This design was run with modified .lib files in place of the original ASAP7 PDK's. Gate delays, capacitances and power were changed (see the excerpt below), so these are not the results of the original ASAP7. The PDK's .lef, .gds and wire RC files are unchanged.

File: config.mk
export PLATFORM = asap7
export DESIGN_NAME = mesm6_memctl
export DESIGN_NICKNAME = d
export VERILOG_FILES = /design/src/rtl/mesm6_memctl.sv
export SDC_FILE = /design/constraint.sdc
export NUM_CORES = 1
export LEC_CHECK = 0
export BC_NLDM_LIB_FILES = /design/modified/asap7sc7p5t_AO_RVT_FF_nldm_211120.lib /design/modified/asap7sc7p5t_INVBUF_RVT_FF_nldm_220122.lib /design/modified/asap7sc7p5t_OA_RVT_FF_nldm_211120.lib /design/modified/asap7sc7p5t_SIMPLE_RVT_FF_nldm_211120.lib /design/modified/asap7sc7p5t_SEQ_RVT_FF_nldm_220123.lib
export BUFFER_PORTS_ARGS = -buffer_cell BUFx4_ASAP7_75t_R
export CELL_PAD_IN_SITES_DETAIL_PLACEMENT = 2
export CELL_PAD_IN_SITES_GLOBAL_PLACEMENT = 2
export CORE_ASPECT_RATIO = 0.7
export CORE_MARGIN = 1
export CORE_UTILIZATION = 35
export CORNER = BC
export CTS_CLUSTER_DIAMETER = 50
export DETAILED_ROUTE_END_ITERATION = 10
export PLACE_DENSITY_LB_ADDON = 0.1
export REMOVE_ABC_BUFFERS = 1
export SETUP_SLACK_MARGIN = 40.0
export SYNTH_ARGS = -nofsm -noshare
export SYNTH_HDL_FRONTEND = slang
export SYNTH_SLANG_ARGS = --single-unit
File: constraint.sdc
# times in ps, capacitances in fF
create_clock -name clk -period 330 [get_ports clk]
set_input_delay 66 -clock clk [delete_from_list [all_inputs] [get_ports clk]]
set_output_delay 66 -clock clk [all_outputs]
set_load 3 [all_outputs]
File: src/rtl/mesm6_memctl.sv
// mesm6_memctl -- memory controller behind the MESM-6 core.
//
// Serves the instruction bus (ibus) and data bus (dbus) from one single-port,
// variable-latency 48-bit word memory. When a fetch and a data access are
// requested in the same cycle, the data access runs first. Both done pulses
// are then issued together so the core sees a single completion. Returned
// words are registered and held until the next read result on that bus.
// With ZERO_WORD=1, word 0 reads as zero and ignores writes, and no memory
// cycle is issued for it.
//
// Ports
//   clk, reset            rising-edge clock, synchronous active-high reset
//   ibus_fetch/addr       instruction fetch request (level) and word address
//   ibus_input/done       registered instruction word, one-cycle completion
//   dbus_read/write       data request (level); both high means write
//   dbus_addr/wdata       data word address and write data
//   dbus_input/done       registered data word, one-cycle completion
//   mem_req/we/addr/wdata memory cycle request, held until mem_ack
//   mem_rdata/ack         memory read data, valid with the one-cycle mem_ack

module mesm6_memctl #(
   parameter bit ZERO_WORD = 1'b1
) (
   input  logic        clk,
   input  logic        reset,
   input  logic        ibus_fetch,
   input  logic [14:0] ibus_addr,
   output logic [47:0] ibus_input,
   output logic        ibus_done,
   input  logic        dbus_read,
   input  logic        dbus_write,
   input  logic [14:0] dbus_addr,
   input  logic [47:0] dbus_wdata,
   output logic [47:0] dbus_input,
   output logic        dbus_done,
   output logic        mem_req,
   output logic        mem_we,
   output logic [14:0] mem_addr,
   output logic [47:0] mem_wdata,
   input  logic [47:0] mem_rdata,
   input  logic        mem_ack
);

   // state   | meaning
   // IDLE    | sample core requests, latch addresses / write data
   // DACC    | data memory cycle in flight, waiting for mem_ack
   // IACC    | instruction memory cycle in flight, waiting for mem_ack
   // DONE    | pulse done(s) for the sampled buses, ignore requests
   localparam logic [1:0] ST_IDLE = 2'd0;
   localparam logic [1:0] ST_DACC = 2'd1;
   localparam logic [1:0] ST_IACC = 2'd2;
   localparam logic [1:0] ST_DONE = 2'd3;

   logic [1:0]  state;
   logic        pend_i;
   logic        pend_d;
   logic [14:0] iaddr_lat;

   logic d_req;
   logic d_zero;
   logic i_zero;
   logic i_lat_zero;

   assign d_req      = dbus_read | dbus_write;
   assign d_zero     = ZERO_WORD && (dbus_addr == 15'd0);
   assign i_zero     = ZERO_WORD && (ibus_addr == 15'd0);
   assign i_lat_zero = ZERO_WORD && (iaddr_lat == 15'd0);

   always_ff @(posedge clk) begin
      if (reset) begin
         state      <= ST_IDLE;
         pend_i     <= 1'b0;
         pend_d     <= 1'b0;
         iaddr_lat  <= 15'd0;
         mem_req    <= 1'b0;
         mem_we     <= 1'b0;
         mem_addr   <= 15'd0;
         mem_wdata  <= 48'd0;
         ibus_input <= 48'd0;
         dbus_input <= 48'd0;
         ibus_done  <= 1'b0;
         dbus_done  <= 1'b0;
      end else begin
         ibus_done <= 1'b0;
         dbus_done <= 1'b0;
         case (state)
            ST_IDLE: begin
               if (d_req) begin
                  pend_d    <= 1'b1;
                  pend_i    <= ibus_fetch;
                  iaddr_lat <= ibus_addr;
                  if (!d_zero) begin
                     state     <= ST_DACC;
                     mem_req   <= 1'b1;
                     mem_we    <= dbus_write;
                     mem_addr  <= dbus_addr;
                     mem_wdata <= dbus_wdata;
                  end else begin
                     // Hardwired word 0: the data half completes with no
                     // memory cycle; a write is simply dropped.
                     if (!dbus_write)
                        dbus_input <= 48'd0;
                     if (ibus_fetch && !i_zero) begin
                        state    <= ST_IACC;
                        mem_req  <= 1'b1;
                        mem_we   <= 1'b0;
                        mem_addr <= ibus_addr;
                     end else begin
                        if (ibus_fetch)
                           ibus_input <= 48'd0;
                        state     <= ST_DONE;
                        dbus_done <= 1'b1;
                        ibus_done <= ibus_fetch;
                     end
                  end
               end else if (ibus_fetch) begin
                  pend_d    <= 1'b0;
                  pend_i    <= 1'b1;
                  iaddr_lat <= ibus_addr;
                  if (!i_zero) begin
                     state    <= ST_IACC;
                     mem_req  <= 1'b1;
                     mem_we   <= 1'b0;
                     mem_addr <= ibus_addr;
                  end else begin
                     ibus_input <= 48'd0;
                     state      <= ST_DONE;
                     ibus_done  <= 1'b1;
                  end
               end
            end

            ST_DACC: begin
               if (mem_ack) begin
                  if (!mem_we)
                     dbus_input <= mem_rdata;
                  if (pend_i && !i_lat_zero) begin
                     // Chain straight into the fetch; mem_req stays high.
                     state    <= ST_IACC;
                     mem_we   <= 1'b0;
                     mem_addr <= iaddr_lat;
                  end else begin
                     if (pend_i)
                        ibus_input <= 48'd0;
                     state     <= ST_DONE;
                     mem_req   <= 1'b0;
                     mem_we    <= 1'b0;
                     dbus_done <= 1'b1;
                     ibus_done <= pend_i;
                  end
               end
            end

            ST_IACC: begin
               if (mem_ack) begin
                  ibus_input <= mem_rdata;
                  state      <= ST_DONE;
                  mem_req    <= 1'b0;
                  mem_we     <= 1'b0;
                  ibus_done  <= 1'b1;
                  dbus_done  <= pend_d;
               end
            end

            ST_DONE: begin
               state <= ST_IDLE;
            end

            default: begin
               state <= ST_IDLE;
            end
         endcase
      end
   end

endmodule

File: asap7_excerpts/config.mk
# Some lines of asap7/config.mk
# A value set with ?= is a default, which the design's own settings replace.
export DONT_USE_CELLS          = *x1p*_ASAP7* *xp*_ASAP7*
export DONT_USE_CELLS          += SDF* ICG*
export MIN_ROUTING_LAYER       ?= M2
export MIN_CLK_ROUTING_LAYER   ?= M4
export MAX_ROUTING_LAYER       ?= M7
File: asap7_excerpts/tech.lef
# Some lines of asap7/lef/asap7_tech_1x_201209.lef
LAYER M2
  TYPE ROUTING ;
  DIRECTION HORIZONTAL ;
  WIDTH 0.018 ;
  PITCH 0.045 0.036 ;
END M2
LAYER M3
  TYPE ROUTING ;
  DIRECTION VERTICAL ;
  PITCH 0.036 ;
  WIDTH 0.018 ;
END M3
LAYER M4
  TYPE ROUTING ;
  DIRECTION HORIZONTAL ;
  PITCH 0.048 ;
  WIDTH 0.024 ;
END M4
LAYER M5
  TYPE ROUTING ;
  DIRECTION VERTICAL ;
  PITCH 0.048 ;
  WIDTH 0.024 ;
END M5
LAYER M6
  TYPE ROUTING ;
  DIRECTION HORIZONTAL ;
  PITCH 0.064 ;
  WIDTH 0.032 ;
END M6
LAYER M7
  TYPE ROUTING ;
  DIRECTION VERTICAL ;
  PITCH 0.064 ;
  WIDTH 0.032 ;
  TYPE ROUTING ;
  DIRECTION VERTICAL ;
END M7
# Some lines of asap7/lef/asap7sc7p5t_28_R_1x_220121a.lef
SITE asap7sc7p5t
  CLASS CORE ;
  SIZE 0.054 BY 0.270 ;
END asap7sc7p5t
File: asap7_excerpts/setRC.tcl
# Some lines of asap7/setRC.tcl
# Resistance in kohm and capacitance in fF, per um of wire. Final timing uses extracted values instead.
set_layer_rc -layer M2 -resistance 4.62311E-02 -capacitance 1.84542E-01
set_layer_rc -layer M3 -resistance 3.63251E-02 -capacitance 1.53955E-01
set_layer_rc -layer M4 -resistance 2.03083E-02 -capacitance 1.89434E-01
set_layer_rc -layer M5 -resistance 1.93005E-02 -capacitance 1.71593E-01
set_layer_rc -layer M6 -resistance 1.18619E-02 -capacitance 1.76146E-01
set_layer_rc -layer M7 -resistance 1.25311E-02 -capacitance 1.47030E-01
set_wire_rc -signal -resistance 3.23151E-02 -capacitance 1.73323E-01
set_wire_rc -clock -resistance 5.13971E-02 -capacitance 1.44549E-01
File: asap7_excerpts/modified/cells.lib
/* Modified .lib (not the original ASAP7 values) */
/* Excerpt of the modified library that the flow read. It holds, for a selection of cell families,
   the type with the most total area after synthesis of run 1. Some cells of the worst setup path
   after layout of run 1 are included. Delay tables are given for some arcs of that path, cut to the
   rows and columns near its slews and loads. Further tables are examples, with their first few
   index points only. Units and nominal conditions, the same in each file, are given once. Other
   cells, attributes and tables are omitted. */
/* /design/modified/asap7sc7p5t_AO_RVT_FF_nldm_211120.lib (modified) */
library (asap7sc7p5t_AO_RVT_FF_nldm_211120) {
  delay_model : table_lookup;
  capacitive_load_unit (1,ff);
  leakage_power_unit : "1pW";
  time_unit : "1ps";
  voltage_unit : "1V";
  input_threshold_pct_fall : 50;
  input_threshold_pct_rise : 50;
  nom_voltage : 0.77;
  output_threshold_pct_fall : 50;
  output_threshold_pct_rise : 50;
  slew_lower_threshold_pct_fall : 10;
  slew_lower_threshold_pct_rise : 10;
  slew_upper_threshold_pct_fall : 90;
  slew_upper_threshold_pct_rise : 90;
  lu_table_template (delay_template_7x7_x1) {
    variable_1 : input_net_transition;
    variable_2 : total_output_net_capacitance;
  }
  cell (AOI211x1_ASAP7_75t_R) {
    area : 0.17496;
    leakage_power () {
      value : 46.937;
    }
    pin (Y) {
      direction : output;
      function : "(!A1 * !B * !C) + (!A2 * !B * !C)";
      max_capacitance : 46.08;
      timing () {
        related_pin : "A1";
        timing_sense : negative_unate;
        timing_type : combinational;
        cell_rise (delay_template_7x7_x1) {
          index_1 ("5, 10");
          index_2 ("0.72, 1.44, 2.88");
          values ( \
            "5.87226, 7.55308, 10.8819", \
            "6.51321, 8.20175, 11.536" \
          );
        }
      }
    }
    pin (A1) {
      direction : input;
      capacitance : 0.641039;
    }
    pin (A2) {
      direction : input;
      capacitance : 0.6979;
    }
    pin (B) {
      direction : input;
      capacitance : 0.682551;
    }
    pin (C) {
      direction : input;
      capacitance : 0.741776;
    }
  }
}
/* /design/modified/asap7sc7p5t_INVBUF_RVT_FF_nldm_220122.lib (modified) */
library (asap7sc7p5t_INVBUF_RVT_FF_nldm_211120) {
  lu_table_template (delay_template_7x7_x1) {
    variable_1 : input_net_transition;
    variable_2 : total_output_net_capacitance;
  }
  cell (BUFx2_ASAP7_75t_R) {
    area : 0.0729;
    leakage_power () {
      value : 58.2757;
    }
    pin (Y) {
      direction : output;
      function : "A";
      max_capacitance : 92.16;
    }
    pin (A) {
      direction : input;
      capacitance : 0.41547;
    }
  }
  cell (BUFx3_ASAP7_75t_R) {
    area : 0.08748;
    pin (Y) {
      direction : output;
      function : "A";
      max_capacitance : 92.16;
      timing () {
        related_pin : "A";
        timing_sense : positive_unate;
        timing_type : combinational;
        cell_rise (delay_template_7x7_x1) {
          index_1 ("5, 10, 20");
          index_2 ("11.52, 23.04");
          values ( \
            "17.4014, 25.7303", \
            "18.6069, 26.937", \
            "20.7834, 29.1162" \
          );
        }
      }
    }
    pin (A) {
      direction : input;
      capacitance : 0.499329;
    }
  }
  cell (INVx1_ASAP7_75t_R) {
    area : 0.04374;
    leakage_power () {
      value : 31.3116;
    }
    pin (Y) {
      direction : output;
      function : "!A";
      max_capacitance : 46.08;
      timing () {
        related_pin : "A";
        timing_sense : negative_unate;
        timing_type : combinational;
        cell_rise (delay_template_7x7_x1) {
          index_1 ("5, 10, 20");
          index_2 ("0.72, 1.44, 2.88");
          values ( \
            "3.60364, 4.97388, 7.65702", \
            "4.62915, 6.14069, 8.81174", \
            "6.08044, 8.08822, 11.252" \
          );
        }
      }
    }
    pin (A) {
      direction : input;
      capacitance : 0.567484;
    }
  }
}
/* /design/modified/asap7sc7p5t_OA_RVT_FF_nldm_211120.lib (modified) */
library (asap7sc7p5t_OA_RVT_FF_nldm_211120) {
  lu_table_template (delay_template_7x7_x1) {
    variable_1 : input_net_transition;
    variable_2 : total_output_net_capacitance;
  }
  power_lut_template (power_template_7x7_x1) {
    variable_1 : input_transition_time;
    variable_2 : total_output_net_capacitance;
  }
  cell (OA211x2_ASAP7_75t_R) {
    area : 0.11664;
    pin (Y) {
      direction : output;
      function : "(A1 * B * C) + (A2 * B * C)";
      max_capacitance : 92.16;
      timing () {
        related_pin : "A2";
        timing_sense : positive_unate;
        timing_type : combinational;
        cell_rise (delay_template_7x7_x1) {
          index_1 ("80, 160");
          index_2 ("1.44, 2.88");
          values ( \
            "28.7073, 31.3027", \
            "34.7192, 37.4394" \
          );
        }
      }
    }
    pin (A1) {
      direction : input;
      capacitance : 0.395051;
    }
    pin (A2) {
      direction : input;
      capacitance : 0.416406;
    }
    pin (B) {
      direction : input;
      capacitance : 0.319022;
    }
    pin (C) {
      direction : input;
      capacitance : 0.326501;
    }
  }
  cell (OA21x2_ASAP7_75t_R) {
    area : 0.10206;
    leakage_power () {
      value : 87.6108;
    }
    pin (Y) {
      direction : output;
      function : "(A1 * B) + (A2 * B)";
      max_capacitance : 92.16;
      internal_power () {
        related_pin : "B";
        when : "(!A1 * A2)";
        rise_power (power_template_7x7_x1) {
          index_1 ("5, 10");
          index_2 ("1.44, 2.88, 5.76");
          values ( \
            "0.247632, 0.259092, 0.271862", \
            "0.240903, 0.251602, 0.265051" \
          );
        }
      }
    }
    pin (A1) {
      direction : input;
      capacitance : 0.451401;
    }
    pin (A2) {
      direction : input;
      capacitance : 0.473398;
    }
    pin (B) {
      direction : input;
      capacitance : 0.464514;
    }
  }
}
/* /design/modified/asap7sc7p5t_SIMPLE_RVT_FF_nldm_211120.lib (modified) */
library (asap7sc7p5t_SIMPLE_RVT_FF_nldm_250407) {
  lu_table_template (delay_template_7x7) {
    variable_1 : input_net_transition;
    variable_2 : total_output_net_capacitance;
  }
  power_lut_template (power_template_7x7) {
    variable_1 : input_transition_time;
    variable_2 : total_output_net_capacitance;
  }
  cell (AND3x1_ASAP7_75t_R) {
    area : 0.08748;
    cell_leakage_power : 68.9961;
    leakage_power () {
      value : 68.9961;
    }
    pin (Y) {
      direction : output;
      function : "(A * B * C)";
      max_capacitance : 46.08;
      timing () {
        related_pin : "A";
        timing_sense : positive_unate;
        timing_type : combinational;
        cell_rise (delay_template_7x7) {
          index_1 ("5, 10");
          index_2 ("0.72, 1.44, 2.88");
          values ( \
            "14.7516, 17.1492, 21.2431", \
            "15.9277, 18.3119, 22.3994" \
          );
        }
      }
      internal_power () {
        related_pin : "C";
        rise_power (power_template_7x7) {
          index_1 ("5, 10");
          index_2 ("0.72, 1.44, 2.88");
          values ( \
            "0.380231, 0.390557, 0.403017", \
            "0.369019, 0.379234, 0.391733" \
          );
        }
      }
    }
    pin (A) {
      direction : input;
      capacitance : 0.463859;
    }
    pin (B) {
      direction : input;
      capacitance : 0.434837;
    }
    pin (C) {
      direction : input;
      capacitance : 0.458246;
    }
  }
  cell (NAND2x1_ASAP7_75t_R) {
    area : 0.08748;
    cell_leakage_power : 73.753;
    leakage_power () {
      value : 73.753;
    }
    pin (Y) {
      direction : output;
      function : "(!A) + (!B)";
      max_capacitance : 46.08;
      timing () {
        related_pin : "B";
        timing_sense : negative_unate;
        timing_type : combinational;
        cell_rise (delay_template_7x7) {
          index_1 ("20, 40, 80, 160");
          index_2 ("0.72, 1.44");
          values ( \
            "9.14204, 11.6844", \
            "12.13, 15.4609", \
            "16.6071, 20.993", \
            "23.526, 29.1687" \
          );
        }
      }
    }
    pin (A) {
      direction : input;
      capacitance : 1.12214;
    }
    pin (B) {
      direction : input;
      capacitance : 1.12377;
    }
  }
  cell (NOR2x1_ASAP7_75t_R) {
    area : 0.08748;
    cell_leakage_power : 34.8634;
    leakage_power () {
      value : 34.8634;
    }
    pin (Y) {
      direction : output;
      function : "(!A * !B)";
      max_capacitance : 46.08;
      timing () {
        related_pin : "A";
        timing_sense : negative_unate;
        timing_type : combinational;
        cell_rise (delay_template_7x7) {
          index_1 ("5, 10");
          index_2 ("0.72, 1.44, 2.88");
          values ( \
            "3.43221, 4.3878, 6.2568", \
            "4.04871, 5.0348, 6.91315" \
          );
        }
      }
    }
    pin (A) {
      direction : input;
      capacitance : 0.827974;
    }
    pin (B) {
      direction : input;
      capacitance : 0.839184;
    }
  }
  cell (OR2x2_ASAP7_75t_R) {
    area : 0.08748;
    pin (Y) {
      direction : output;
      function : "(A) + (B)";
      max_capacitance : 92.16;
      timing () {
        related_pin : "A";
        timing_sense : positive_unate;
        timing_type : combinational;
        cell_rise (delay_template_7x7) {
          index_1 ("20, 40, 80");
          index_2 ("1.44, 2.88");
          values ( \
            "11.8351, 13.3151", \
            "14.5204, 16.0297", \
            "18.1048, 19.6943" \
          );
        }
      }
    }
    pin (A) {
      direction : input;
      capacitance : 0.488001;
    }
    pin (B) {
      direction : input;
      capacitance : 0.486236;
    }
  }
  cell (OR4x1_ASAP7_75t_R) {
    area : 0.10206;
    cell_leakage_power : 52.5834;
    leakage_power () {
      value : 52.5834;
    }
    pin (Y) {
      direction : output;
      function : "(A) + (B) + (C) + (D)";
      max_capacitance : 46.08;
    }
    pin (A) {
      direction : input;
      capacitance : 0.558391;
    }
    pin (B) {
      direction : input;
      capacitance : 0.521598;
    }
    pin (C) {
      direction : input;
      capacitance : 0.520484;
    }
    pin (D) {
      direction : input;
      capacitance : 0.535877;
    }
  }
}
/* /design/modified/asap7sc7p5t_SEQ_RVT_FF_nldm_220123.lib (modified) */
library (asap7sc7p5t_SEQ_RVT_FF_nldm_220123) {
  lu_table_template (delay_template_7x7) {
    variable_1 : input_net_transition;
    variable_2 : total_output_net_capacitance;
  }
  power_lut_template (passive_power_template_7x1) {
    variable_1 : input_transition_time;
  }
  cell (DFFHQNx1_ASAP7_75t_R) {
    area : 0.2916;
    leakage_power () {
      value : 93.4328;
    }
    pin (QN) {
      direction : output;
      function : "IQN";
      max_capacitance : 46.08;
      timing () {
        related_pin : "CLK";
        timing_sense : non_unate;
        timing_type : rising_edge;
        cell_rise (delay_template_7x7) {
          index_1 ("5, 10");
          index_2 ("0.72, 1.44");
          values ( \
            "25.9913, 28.5564", \
            "27.2024, 29.7369" \
          );
        }
      }
    }
    pin (CLK) {
      direction : input;
      capacitance : 0.401948;
      internal_power () {
        when : "(!D * !QN)";
        fall_power (passive_power_template_7x1) {
          index_1 ("5, 10, 20");
          values ( \
            "0.489058, 0.485111, 0.481597" \
          );
        }
      }
    }
    pin (D) {
      direction : input;
      capacitance : 0.478439;
    }
    ff (IQN,IQNN) {
      clocked_on : "CLK";
      next_state : "!D";
    }
  }
}
# results with the modified .lib
After elaboration in Yosys (flattened, before gate mapping)
Cells that the tools add are included.
W data, S select, Z words.
{"block": "totals", "regBits": 182, "input_bits": 132, "output_inout_bits": 163}
{"block": "classes", "reduce_logical": 21, "eq_ne": 20, "bitwise": 2, "n_mux": 71}
{"operator": "$mux W48", "count": 15}
{"operator": "$pmux W48 S3", "count": 1}
{"operator": "$mux W15", "count": 9}
{"operator": "$pmux W48 S2", "count": 1}
{"operator": "$logic_not A15 Y1", "count": 3}
{"operator": "$mux W1", "count": 34}
{"operator": "$pmux W15 S2", "count": 1}
{"operator": "$ne A2 B2 Y1 const B", "count": 9}
{"operator": "$ne A3 B3 Y1 const B", "count": 5}
{"operator": "$reduce_and A6 Y1", "count": 2}
{"operator": "$mux W2", "count": 5}
{"operator": "$reduce_and A10 Y1", "count": 1}
{"operator": "$pmux W1 S3", "count": 3}
{"operator": "$ne A4 B4 Y1 const B", "count": 2}
{"operator": "$pmux W2 S4", "count": 1}
{"operator": "$reduce_and A7 Y1", "count": 1}
{"operator": "$reduce_and A3 Y1", "count": 2}
{"operator": "$reduce_bool A2 Y1", "count": 3}
{"operator": "$reduce_and A5 Y1", "count": 1}
{"operator": "$eq A2 B2 Y1 const B", "count": 2}
{"operator": "$reduce_bool A3 Y1", "count": 1}
{"operator": "$eq A2 B1 Y1 const B", "count": 1}
{"operator": "$logic_and A1 B1 Y1", "count": 2}
{"operator": "$logic_not A1 Y1", "count": 2}
{"operator": "other kinds (7)", "count": 7}

Depth between registers and ports, before layout
Gate-level depths: netlist of run 1.
{"block": "depth", "ltp_word": 7, "ltp_mapped": 10, "mapped_depth_nobuf": 6}

Least setup slack after synthesis of run 1
No wires, ideal clock.
{"block": "synth_timing", "path_kind": "input-to-reg", "start": "input dbus_addr[13]", "end": "register mem_wdata[46]", "path_stages": 9, "path_buffers": 4, "setup_ps": 11.4, "arrival_ps": 199.8, "slack_ps": 118.8, "required_time_ps": 318.6, "path_cell_list": "OR4x1 -> OR4x1 -> NAND2x1 -> OR2x2 -> BUFx3 -> BUFx6f -> BUFx3 -> OA211x2 -> BUFx2"}
{"block": "synth_via", "elab_chain_cells": 3}
{"element": "start: declaration", "line": "32", "rtl": "input logic [14:0] dbus_addr,"}
{"element": "$logic_not A15 Y1", "line": "65", "rtl": "assign d_zero = ZERO_WORD && (dbus_addr == 15'd0);"}
{"element": "$not A1 Y1 (no source line)"}
{"element": "$reduce_and A3 Y1 (no source line)"}
{"element": "end signal: assignment", "line": "97", "rtl": "mem_wdata <= dbus_wdata;"}
{"element": "end: declaration", "line": "39", "rtl": "output logic [47:0] mem_wdata,"}
No other way between the ends.
A chain may end at the register's enable or synchronous reset.

Final worst setup path of run 1
{"block": "layout_timing", "start": "input dbus_addr[4]", "end": "register mem_wdata[21]"}
Same word-level chain as after synthesis.

Cells and area after synthesis of run 1, for the excerpt's cell types
{"lib_cell": "DFFHQNx1", "count": 182, "area_um2": 53.071}
{"lib_cell": "OA21x2", "count": 100, "area_um2": 10.206}
{"lib_cell": "AND3x1", "count": 108, "area_um2": 9.448}
{"lib_cell": "NOR2x1", "count": 104, "area_um2": 9.098}
{"lib_cell": "BUFx2", "count": 116, "area_um2": 8.456}
{"lib_cell": "OA211x2", "count": 65, "area_um2": 7.582}
{"lib_cell": "INVx1", "count": 171, "area_um2": 7.480}
{"lib_cell": "NAND2x1", "count": 68, "area_um2": 5.949}
{"lib_cell": "OR4x1", "count": 26, "area_um2": 2.654}
{"lib_cell": "AOI211x1", "count": 12, "area_um2": 2.100}
{"lib_cell": "OR2x2", "count": 17, "area_um2": 1.487}
{"lib_cell": "BUFx3", "count": 16, "area_um2": 1.400}
{"lib_cell": "types not in the excerpt (14)", "count": 82, "area_um2": 10.002}
{"lib_cell": "total", "count": 1067, "area_um2": 128.931}

Cell delays on the worst setup path of the routed design of run 1
Loads are pin plus wire capacitance. Wire resistance can move a delay away from a plain table lookup.
{"block": "layout_path_start", "path_kind": "input-to-reg", "input_arrival_ps": 66.0}
{"lib_cell": "BUFx4", "pins": "A->Y", "edge_in_out": "fall->fall", "input_wire_delay_ps": 0.0, "input_slew_ps": 0.1, "load_fF": 1.57, "arc_delay_ps": 13.2}
{"lib_cell": "OR4x1", "pins": "D->Y", "edge_in_out": "fall->fall", "input_wire_delay_ps": 0.2, "input_slew_ps": 6.2, "load_fF": 2.28, "arc_delay_ps": 19.5}
{"lib_cell": "OR4x1", "pins": "B->Y", "edge_in_out": "fall->fall", "input_wire_delay_ps": 0.5, "input_slew_ps": 11.8, "load_fF": 12.53, "arc_delay_ps": 33.7}
{"lib_cell": "NAND2x1", "pins": "B->Y", "edge_in_out": "fall->rise", "input_wire_delay_ps": 5.2, "input_slew_ps": 48.6, "load_fF": 1.05, "arc_delay_ps": 14.7}
{"lib_cell": "BUFx3", "pins": "A->Y", "edge_in_out": "rise->rise", "input_wire_delay_ps": 0.1, "input_slew_ps": 16.2, "load_fF": 14.63, "arc_delay_ps": 20.0}
{"lib_cell": "OR2x2", "pins": "A->Y", "edge_in_out": "rise->rise", "input_wire_delay_ps": 0.8, "input_slew_ps": 28.9, "load_fF": 2.50, "arc_delay_ps": 14.1}
{"lib_cell": "BUFx6f", "pins": "A->Y", "edge_in_out": "rise->rise", "input_wire_delay_ps": 0.2, "input_slew_ps": 7.2, "load_fF": 48.80, "arc_delay_ps": 15.1}
{"lib_cell": "OA211x2", "pins": "A2->Y", "edge_in_out": "rise->rise", "input_wire_delay_ps": 27.9, "input_slew_ps": 93.8, "load_fF": 0.56, "arc_delay_ps": 28.1}
{"block": "layout_capture", "arrival_ps": 259.3, "required_time_ps": 360.5, "slack_ps": 101.2}

# results with the modified .lib
==> results of run 1 <==
cells in the final DEF (no fill, tap or decap), types with 6 or more instances in the layout:
cell type / n
AND3x1: 108
AO21x1: 21
AOI211x1: 12
BUFx16f: 16
BUFx3: 6
BUFx4: 294
BUFx6f: 6
DFFHQNx1: 182
INVx1: 170
NAND2x1: 68
NOR2x1: 104
OA211x2: 65
OA21x2: 100
OAI21x1: 19
OR2x2: 17
OR3x1: 7
OR4x1: 26
metal layers:
metal  vias to the layer above  GRT usage (%)  wire [microns]
M7                           -              0               0
M6                           0              0               0
M5                           0          3.944             239
M4                         251          4.042             289
M3                         468          16.33            1466
M2                        5072          21.19            1468
M1                        3747              -               -
per-stage QoR:
step | total power (W) | hold slack (ps) | cell area, sq um | setup WS [ps] | std cells
floorplan | 0.001394 | 28.05 | 116.3 | 5.793 | 920
global placement | 0.001709 | 29.85 | 151.2 | 77.42 | 1344
detailed placement | 0.001715 | 29.77 | 151.2 | 75.66 | 1344
CTS | 0.002577 | 30.19 | 158.6 | 120.0 | 1373
global route | 0.002647 | 31.78 | 158.6 | 105.3 | 1373
finish | 0.002552 | 29.79 | 158.6 | 101.2 | 1373
worst max-delay path: cells and delay by family:
kind	cells	cell delay [ps]
buf+inv	3	48
compound gates	1	28
simple gates	4	82
area by class of cell:
cell class | count | area (sq um) | share of cell area [%]
flip-flops and latches | 182 | 53.07 | 33.47
well taps | 118 | 3.441 | 2.170
inverters | 171 | 7.494 | 4.726
repair buffers | 306 | 31.41 | 19.81
multi-input cells | 567 | 55.78 | 35.18
clock buffers | 24 | 6.998 | 4.414
clock inverters | 5 | 0.3645 | 0.2299
cell families after synthesis:
| kind of cell | after synthesis | synth area share [%] |
|---|---|---|
| compound gates | 227 | 19.77 |
| buf+inv | 318 | 15.57 |
| flops | 182 | 41.16 |
| simple gates | 340 | 23.50 |
final timing paths:
kind	start	endpoint	slack, ps
worst min register to register	pend_d	pend_d	30
worst min-delay path	pend_d	pend_d	30
worst max register to register	iaddr_lat[13]	ibus_input[1]	126
worst max-delay path	dbus_addr[4]	mem_wdata[21]	101
state kept, by name, indices dropped and copies added, names as in the netlist:
name / count
dbus_input: 48
ibus_input: 48
mem_wdata: 48
iaddr_lat: 15
mem_addr: 15
state: 2
dbus_done: 1
ibus_done: 1
mem_req: 1
mem_we: 1
pend_d: 1
pend_i: 1
power by group:
group	total, W	switching, W	internal (W)	leakage (nW)
Combinational	0.000902	0.000465	0.000436	53.4
Clock	0.000856	0.000288	0.000567	4.93
Sequential	0.000794	0.0000850	0.000709	18.4
synth_stat cells (all sizes together), types with 4 or more instances:
cell,instances
NOR2,104
DFFHQN,182
INV,171
OR3,7
AOI211,12
AOI221,4
AND3,108
AND2,4
OA21,100
BUF,147
NAND2,68
AO21,21
OR2,17
OR4,26
OAI21,19
OA211,65
==> reports/metrics.yaml, run 1 <==
clock_latency_ps: 42
clockBufferDepth: 2
synth.distinct_cells: 26
rsz0062_at_grt: "false"
drtIter0Drc: 145
synth_top_flop_cell: "DFFHQNx1"
finalMaxSlewViolations: 0
final_net_count: 1377
worst_pin_slew_ps: 140.6
clockRootBuffer: "BUFx8"
avgSynthCellArea_sq_um: 0.1208
row_count: 59
skew_ps: 3.521
drive_gt1_share_pct: 41.59
ant_nets: 0
synth_top_area_cell: "DFFHQNx1"
crit_required_ps: 361
synth_top_area_share_pct: 41.16
die-area_sq_um: 450.4
hold_viol: 0
grt_pass1_vias: 9254
seq_area_frac_synth_pct: 41.16
cts.repair.resized: 0
cts.htree.levels: 4
cts_setup_buffers: 0
power-per-cell-area_nw_per_um2: 16090
via_count: 9538
fin_setup_tns_ps: 0
slew_headroom_pct: 56.07
crit_top_cell: "OR4x1"
synth-seq-cells: 182
slowest_delay_ps: 34
drcViolationCount: 0
grt_usage_pct: 9.188
async_flop_share_pct: 0
ir_drop_mv: 5.221
drt_pre_antenna_iters: 4
setup_violations: 0
core-area_sq_um: 364.7
cap_viol_max_count: 0
cts_tree: "done"
gp_congestion: 0.5477
grt_pass1_wl_microns: 5150
path_max_fanout: 54
hold_buffers: 0
totalWireLength_microns: 3464
max_freq_mhz: 4371
endpoint_kind: "flop"
syn_inst: 1067
whs_path_depth: 2
vias_per_cell: 6.947
holdCritPathClass: "reg2reg"
numCtsBuffers: 17
ys_warn_count: 1
wl_per_cell_microns: 2.523
initial_core_util_pct: 35.35
worstPathArrival_ps: 259
fp.dieW_microns: 24.94
status: "finished clean"
p_leak_nw: 76.73
cts_sinks: 182
crit_path_cell_trace: "BUFx4 -> OR4x1 -> OR4x1 -> NAND2x1 -> BUFx3 -> OR2x2 -> BUFx6f -> OA211x2"
reg2regPathDepth: 7
overflow: 0
synth_area_sq_um: 128.9
port_buffers: 294
slowest_stage: "OR4x1"
area_growth_pct: 22.98
period_minus_slack_ps: 228.8
crit_type: "in2reg"
ys_top_cells_by_area: "DFFHQNx1 (41%), OA21x2 (7.9%), AND3x1 (7.3%)"
grt_max_degree: 80
antenna-diode-count: 0
min_period_over_period_pct: 69.32
start_kind: "primary input"
clk_pin_slew_ps: 8
die_h_microns: 18.06
fin_util_pct: 43.47
nFillCells: 2302
boundaryPins: 295
hpwl_microns: 2463
(Power assumes the default switching activity.)
==> run 2: changes to the inputs <==
ABC_AREA = 1   (was not set)
CORE_UTILIZATION = 31   (was 35)
clock period = 190 ps   (was 330 ps; I/O delays follow)
# results with the modified .lib
==> reports/metrics.yaml, run 2 <==
status: "finished clean"
crit_required_ps: 224  # -137 ps
row_count: 69  # +17%
synth-seq-cells: 182  # unchanged
via_count: 10951  # +15%
seqCellArea_sq_um: 53.09  # about the same
whs_path_depth: 3  # +1
hold_ws_ps: 6.024  # -23.76 ps
clockRootBuffer: "BUFx8"
p_leak_nw: 84.29  # +9.9%
fin_setup_tns_ps: 0  # unchanged
ant_nets: 0  # unchanged
wl_m4_microns: 313  # +8.3%
grt_pass1_wl_microns: 6454  # +25%
synth.distinct_cells: 22  # -15%
reg.largest.list: "dbus_input x48, ibus_input x48, mem_wdata x48"
boundaryPins: 295  # unchanged
core-area_sq_um: 504.0  # +38%
seq_area_frac_synth_pct: 33.31  # -7.9 points
fp.dieW_microns: 29.10  # +17%
p_total_w: 0.005579  # +120%
clk_pin_slew_ps: 8  # about the same
clock_latency_ps: 44  # about the same
start_kind: "flop"
syn_inst: 1256  # +18%
slowest_stage: "DFFHQNx1"
worst_slack_ps: 46.56  # -54.68 ps
place_ws_ps: 33.51  # -42.15 ps
setup_violations: 0  # unchanged
gp_congestion: 0.5432  # -0.82%
swShare_pct: 39.81  # +6.9 points
yosysMostFrequentCell: "INVx1"
grt_pass1_vias: 11385  # +23%
ys_top_cells_by_area: "DFFHQNx1 (33%), NOR3x1 (23%), NOR2x1 (13%)"
multiInputGateArea_sq_um: 86.59  # +55%
slew_headroom_pct: 76.16  # +20 points
cap_viol_max_count: 0  # unchanged
drtIter0Drc: 141  # -2.8%
final_cell_mix: "BUFx4 (294), INVx1 (274), NOR2x1 (236)"
holdCritPathClass: "in2reg"
port_buffers: 294  # unchanged
skew_ps: 4.263  # +0.7417 ps
final_common_cell: "BUFx4"
synth_common_cells: "INVx1 (274), NOR2x1 (236), NOR3x1 (229)"
endpoint_kind: "flop"
numCtsBuffers: 17  # unchanged
cts_sinks: 182  # unchanged
worstPathArrival_ps: 177  # -82 ps
antenna-diode-count: 0  # unchanged
min_period_over_period_pct: 75.49
seq_power_share_pct: 25.6  # -5.5 points
worst_pin_slew_ps: 76.29  # -64.30 ps
finalMaxSlewViolations: 0  # unchanged
hpwl_microns: 3285  # +33%
initial_core_util_pct: 31.61  # -3.7 points
crit_buf_inv: 3  # unchanged
cts_tree: "done"
crit_path_cell_trace: "INVx2 -> NOR2x2 -> INVx2 -> NOR2x1 -> AO21x1 -> AOI21x1 -> NOR2x2 -> INVx5 -> NOR3x1 -> NOR3x1"
power-per-cell-area_nw_per_um2: 28040  # +74%
period_minus_slack_ps: 143.4
rsz0062_at_grt: "false"
clockBufferDepth: 2  # unchanged
net-switching-power_w: 0.002221  # +160%
p_clk_share_pct: 26.0  # -7.5 points
async_flop_share_pct: 0  # unchanged
crit_type: "reg2reg"
synth_top_flop_cell: "DFFHQNx1"
crit_cells: 10  # +2
wl_m2_microns: 1894  # +29%
synth_top_area_cell: "DFFHQNx1"
place_inst: 1678  # +25%
totalWireLength_microns: 4263  # +23%
ys_warn_count: 1  # unchanged
die_h_microns: 20.97  # +16%
area_growth_pct: 24.90
ir_drop_mv: 10.19  # +95%
final_net_count: 1660  # +21%
drcViolationCount: 0  # unchanged
wl_m3_microns: 1819  # +24%
final-instance-count-excl-fill: 1713  # +25%
slowest_delay_ps: 31  # -2 ps
cts.htree.levels: 4  # unchanged
drive_gt1_share_pct: 31.49  # -10 points
nFillCells: 3067  # +33%
hold_viol: 0  # unchanged
synth_area_sq_um: 159.3  # +24%
avgSynthCellArea_sq_um: 0.1269  # +5.0%
critPathTopFamily: "simple AND/OR/NAND/NOR gates"
grt_max_degree: 36  # -55%
die-area_sq_um: 610.1  # +35%
reg2regPathDepth: 10  # +3
internal_power_w: 0.003358  # +96%
drt_pre_antenna_iters: 4  # unchanged
grt_usage_pct: 8.599  # -0.59 points
overflow: 0  # unchanged
vias_per_cell: 6.393  # -8.0%
path_max_fanout: 16  # -70%
hold_buffers: 0  # unchanged
synth_top_area_share_pct: 33.31  # -7.9 points
max_freq_mhz: 6972
wl_per_cell_microns: 2.489  # -1.4%
combPwrFrac_pct: 48.4  # +13 points
==> run 2: cell types whose count changed after synthesis, moves of 19 or more <==
cell and delta:
NOR3x1 +229, NAND2x1 -56, OA21x2 -92, INVx1 +103
BUFx2 -59, OA211x2 -65, OAI21x1 -19, AND2x2 +92
AOI211x1 +51, AO21x1 -20, AND3x1 -107, OR4x1 -26
NOR2x1 +132, AOI21x1 +54
==> run 2: final timing paths <==
path	to	slack (ps)	startpoint
min reg2reg	mem_wdata[47]	27	mem_wdata[47]
max	mem_addr[13]	47	state[1]
max reg2reg	mem_addr[13]	47	state[1]
min	mem_wdata[47]	6	dbus_wdata[47]
==> run 2: timing repair <==
action / 4_1_cts / 5_1_grt
endpoints found under the hold margin: 0 / 0
endpoints found under the setup margin: 0 / 15
resized for setup: 0 / 3
setup buffers: 0 / 4
==> run 2: worst reg2reg max path, delay by kind of cell, from the launching register on <==
kind | cells | stage delay [ps]
buffers and inverters | 3 | 32
AO/OA/AOI/OAI | 2 | 18
flip-flops | 1 | 31
AND/OR/NAND/NOR | 5 | 53
==> run 2: power groups by stage <==
stage          combinational (W)  clock, W  sequential (W)
5_1_grt                  0.00288   0.00153         0.00144
4_1_cts                  0.00274   0.00148         0.00143
3_5_place_dp             0.00273         0         0.00145
6_report                 0.00270   0.00145         0.00143
2_1_floorplan            0.00180         0         0.00144
3_3_place_gp             0.00271         0         0.00145
==> run 2: metrics by stage <==
step	utilization, %	cell area (sq um)
floorplan	-	152.1
global placement	37.97	191.4
detailed placement	37.97	191.4
CTS	39.41	198.6
global route	39.48	199.0
finish	39.48	199.0
==> run 2: area by class of cell <==
class | instances | area share, %
sequential | 182 | 26.68
multi-input combinational | 710 | 43.51
inverter | 281 | 6.257
clock inverter | 8 | 0.3297
clock buffer | 23 | 3.297
tap | 173 | 2.535
timing repair buffer | 336 | 17.39
==> run 2: routing by layer <==
layer / track usage (%) / vias to the layer above / part of all wire [%]
M1: - / 4384 / -
M6: 0 / 0 / 0
M3: 15.60 / 435 / 43
M7: 0 / - / 0
M4: 3.709 / 203 / 7.3
M5: 3.023 / 0 / 5.5
M2: 19.93 / 5929 / 44
==> run 2: logic make-up after synthesis <==
| group | count (synthesis) | synth area share (%) |
|---|---|---|
| AO/OA/AOI/OAI | 130 | 11.80 |
| buffers and inverters | 364 | 12.34 |
| flip-flops | 182 | 33.31 |
| AND/OR/NAND/NOR | 580 | 42.54 |
==> run 3: changes to the inputs <==
CORE_UTILIZATION = 35   (was 31)
clock period = 150 ps   (was 190 ps; I/O delays follow)
# results with the modified .lib
==> reports/metrics.yaml, run 3 (same netlist as run 2, synthesis figures left out) <==
cts_tree: "done"
status: "finished clean"
wl_per_cell_microns: 2.775  # +12%
drive_gt1_share_pct: 52.54  # +21 points
reg2regPathDepth: 10  # unchanged
seq_power_share_pct: 19.9  # -5.7 points
clk_pin_slew_ps: 8  # about the same
boundaryPins: 295  # unchanged
final_common_cell: "BUFx3"
min_to: "iaddr_lat[8]"
swShare_pct: 37.27  # -2.5 points
gp_congestion: 0.5487  # +1.0%
numCtsBuffers: 17  # unchanged
vias_per_cell: 6.416  # +0.36%
drcViolationCount: 0  # unchanged
min_from: "ibus_addr[8]"
combPwrFrac_pct: 57.8  # +9.4 points
crit_buf_inv: 5  # +2
grt_pass1_wl_microns: 7473  # +16%
worstPathArrival_ps: 166  # -11 ps
cts.htree.levels: 4  # unchanged
final_cell_mix: "BUFx3 (270), INVx1 (228), NOR3x1 (219)"
multiInputGateArea_sq_um: 94.39  # +9.0%
port_buffers: 294  # unchanged
rsz0062_at_grt: "true"
fin_setup_tns_ps: 0  # unchanged
core-area_sq_um: 446.4  # -11%
crit_path_cell_trace: "BUFx3 -> BUFx3 -> AOI21x1 -> INVx1 -> AOI211x1 -> INVx3 -> NOR2x2 -> BUFx4 -> NOR2x1 -> NOR3x1"
max_freq_mhz: 7611  # +9.2%
power-per-cell-area_nw_per_um2: 36520  # +30%
seqCellArea_sq_um: 53.07  # about the same
grt_max_degree: 39  # +8.3%
reg.largest.list: "dbus_input x48, ibus_input x48, mem_wdata x48"
min_period_over_period_pct: 87.59  # +12 points
start_kind: "flop"
clockBufferDepth: 2  # unchanged
holdCritPathClass: "in2reg"
whs_path_depth: 3  # unchanged
p_leak_nw: 125.8  # +49%
path_max_fanout: 6  # -10
grt_pass1_vias: 12873  # +13%
internal_power_w: 0.005805  # +73%
via_count: 13281  # +21%
drt_pre_antenna_iters: 3  # -1
die_h_microns: 19.85  # -5.3%
drtIter0Drc: 96  # -32%
totalWireLength_microns: 5745  # +35%
crit_top_cell: "BUFx3"
crit_type: "reg2reg"
worst_pin_slew_ps: 74.84  # -1.456 ps
cts_sinks: 182  # unchanged
period_minus_slack_ps: 131.4  # -12.05 ps
skew_ps: 3.383  # -0.8802 ps
placed_area_sq_um: 193.3  # +1.0%
overflow: 0  # unchanged
ir_drop_mv: 10.91  # +7.1%
cap_viol_max_count: 0  # unchanged
area_growth_pct: 59.03
clockRootBuffer: "BUFx8"
crit-reg2reg-capture: "dbus_input[45]"
antenna-diode-count: 0  # unchanged
p_clk_share_pct: 22.3  # -3.7 points
grt_usage_pct: 11.21  # +2.6 points
slew_headroom_pct: 76.61  # +0.46 points
fp.dieW_microns: 27.50  # -5.5%
clock_latency_ps: 44  # about the same
crit_required_ps: 185  # -39 ps
nFillCells: 2930  # -4.5%
final_net_count: 2026  # +22%
slowest_delay_ps: 29  # -2 ps
initial_core_util_pct: 35.69  # +4.1 points
reg2reg_slack_ps: 19  # -28 ps
final_cell_area_sq_um: 253.4  # +27%
ant_nets: 0  # unchanged
hpwl_microns: 3259  # -0.79%
net-switching-power_w: 0.003449  # +55%
die-area_sq_um: 545.9  # -11%
hold_viol: 0  # unchanged
crit_start: "state[0]"
critPathTopFamily: "buffers and inverters"
endpoint_kind: "flop"
setup_violations: 0  # unchanged
row_count: 65  # -5.8%
worst_r2r_startpoint: "state[0]"
finalMaxSlewViolations: 0  # unchanged
slowest_stage: "DFFHQNx1"
[run 3: worst register-to-register path, stage delays in order (launching register included)]
cell	delay [ps]
DFFHQNx1	29
BUFx3	14
BUFx3	11
AOI21x1	4
INVx1	4
AOI211x1	9
INVx3	8
NOR2x2	12
BUFx4	21
NOR2x1	5
NOR3x1	3
[run 3: power by group through the flow]
stage	logic, W	clock network (W)	registers, W
after floorplan	0.00228	0	0.00183
after global placement	0.00345	0	0.00184
after detailed placement	0.00348	0	0.00184
after CTS	0.00461	0.00208	0.00182
after global routing	0.00558	0.00213	0.00186
final	0.00535	0.00206	0.00184
[run 3: layout make-up]
cell class	instances	area share (%)
Multi-Input combinational cell	713	37.25
Tap cell	163	1.876
Timing Repair inverter	1	0.03452
Inverter	281	5.253
Timing Repair Buffer	698	31.44
Clock inverter	2	0.05179
Clock buffer	30	3.147
Sequential cell	182	20.94
[run 3: how the worst max path moves through the flow]
stage | to | slack, ps | cells past startpoint
after floorplan | ibus_input[0] | -144 | 9
after global placement | mem_wdata[18] | 6 | 9
after detailed placement | mem_wdata[18] | 5 | 9
after CTS | dbus_input[28] | 25 | 8
after global routing | dbus_input[41] | 15 | 10
final | dbus_input[45] | 19 | 10
[run 3: per-layer routing]
metal	part of all wire [%]	global-route usage [%]	wire length, microns	up-vias
M2	40	24.57	2274	7405
M6	0	0	0	0
M4	6.7	4.287	384	225
M1	-	-	-	5110
M5	5.0	3.831	285	0
M7	0	0	0	-
M3	49	22.05	2801	541
[run 3: repair_timing]
| action | in CTS | in global routing |
|---|---|---|
| resized for setup | 449 | 182 |
| cloned | 15 | 11 |
| setup endpoints to repair | 332 | 340 |
| setup buffers | 152 | 115 |
| hold buffers | 55 | 0 |
| pin swaps | 24 | 31 |
| endpoints found under the hold margin | 55 | 0 |
[run 3: metrics by stage]
| step | power (W) | setup WS (ps) | hold WS [ps] | instances | utilization, % |
|---|---|---|---|---|---|
| floorplan | 0.004113 | -144.5 | 25.42 | 1173 | - |
| global placement | 0.005290 | 6.073 | 26.56 | 1690 | 43.31 |
| detailed placement | 0.005321 | 4.692 | 26.81 | 1690 | 43.31 |
| CTS | 0.008500 | 25.23 | 0.03169 | 1944 | 52.20 |
| global route | 0.009566 | 15.47 | 1.347 | 2070 | 56.77 |
| finish | 0.009254 | 18.61 | 3.312 | 2070 | 56.77 |
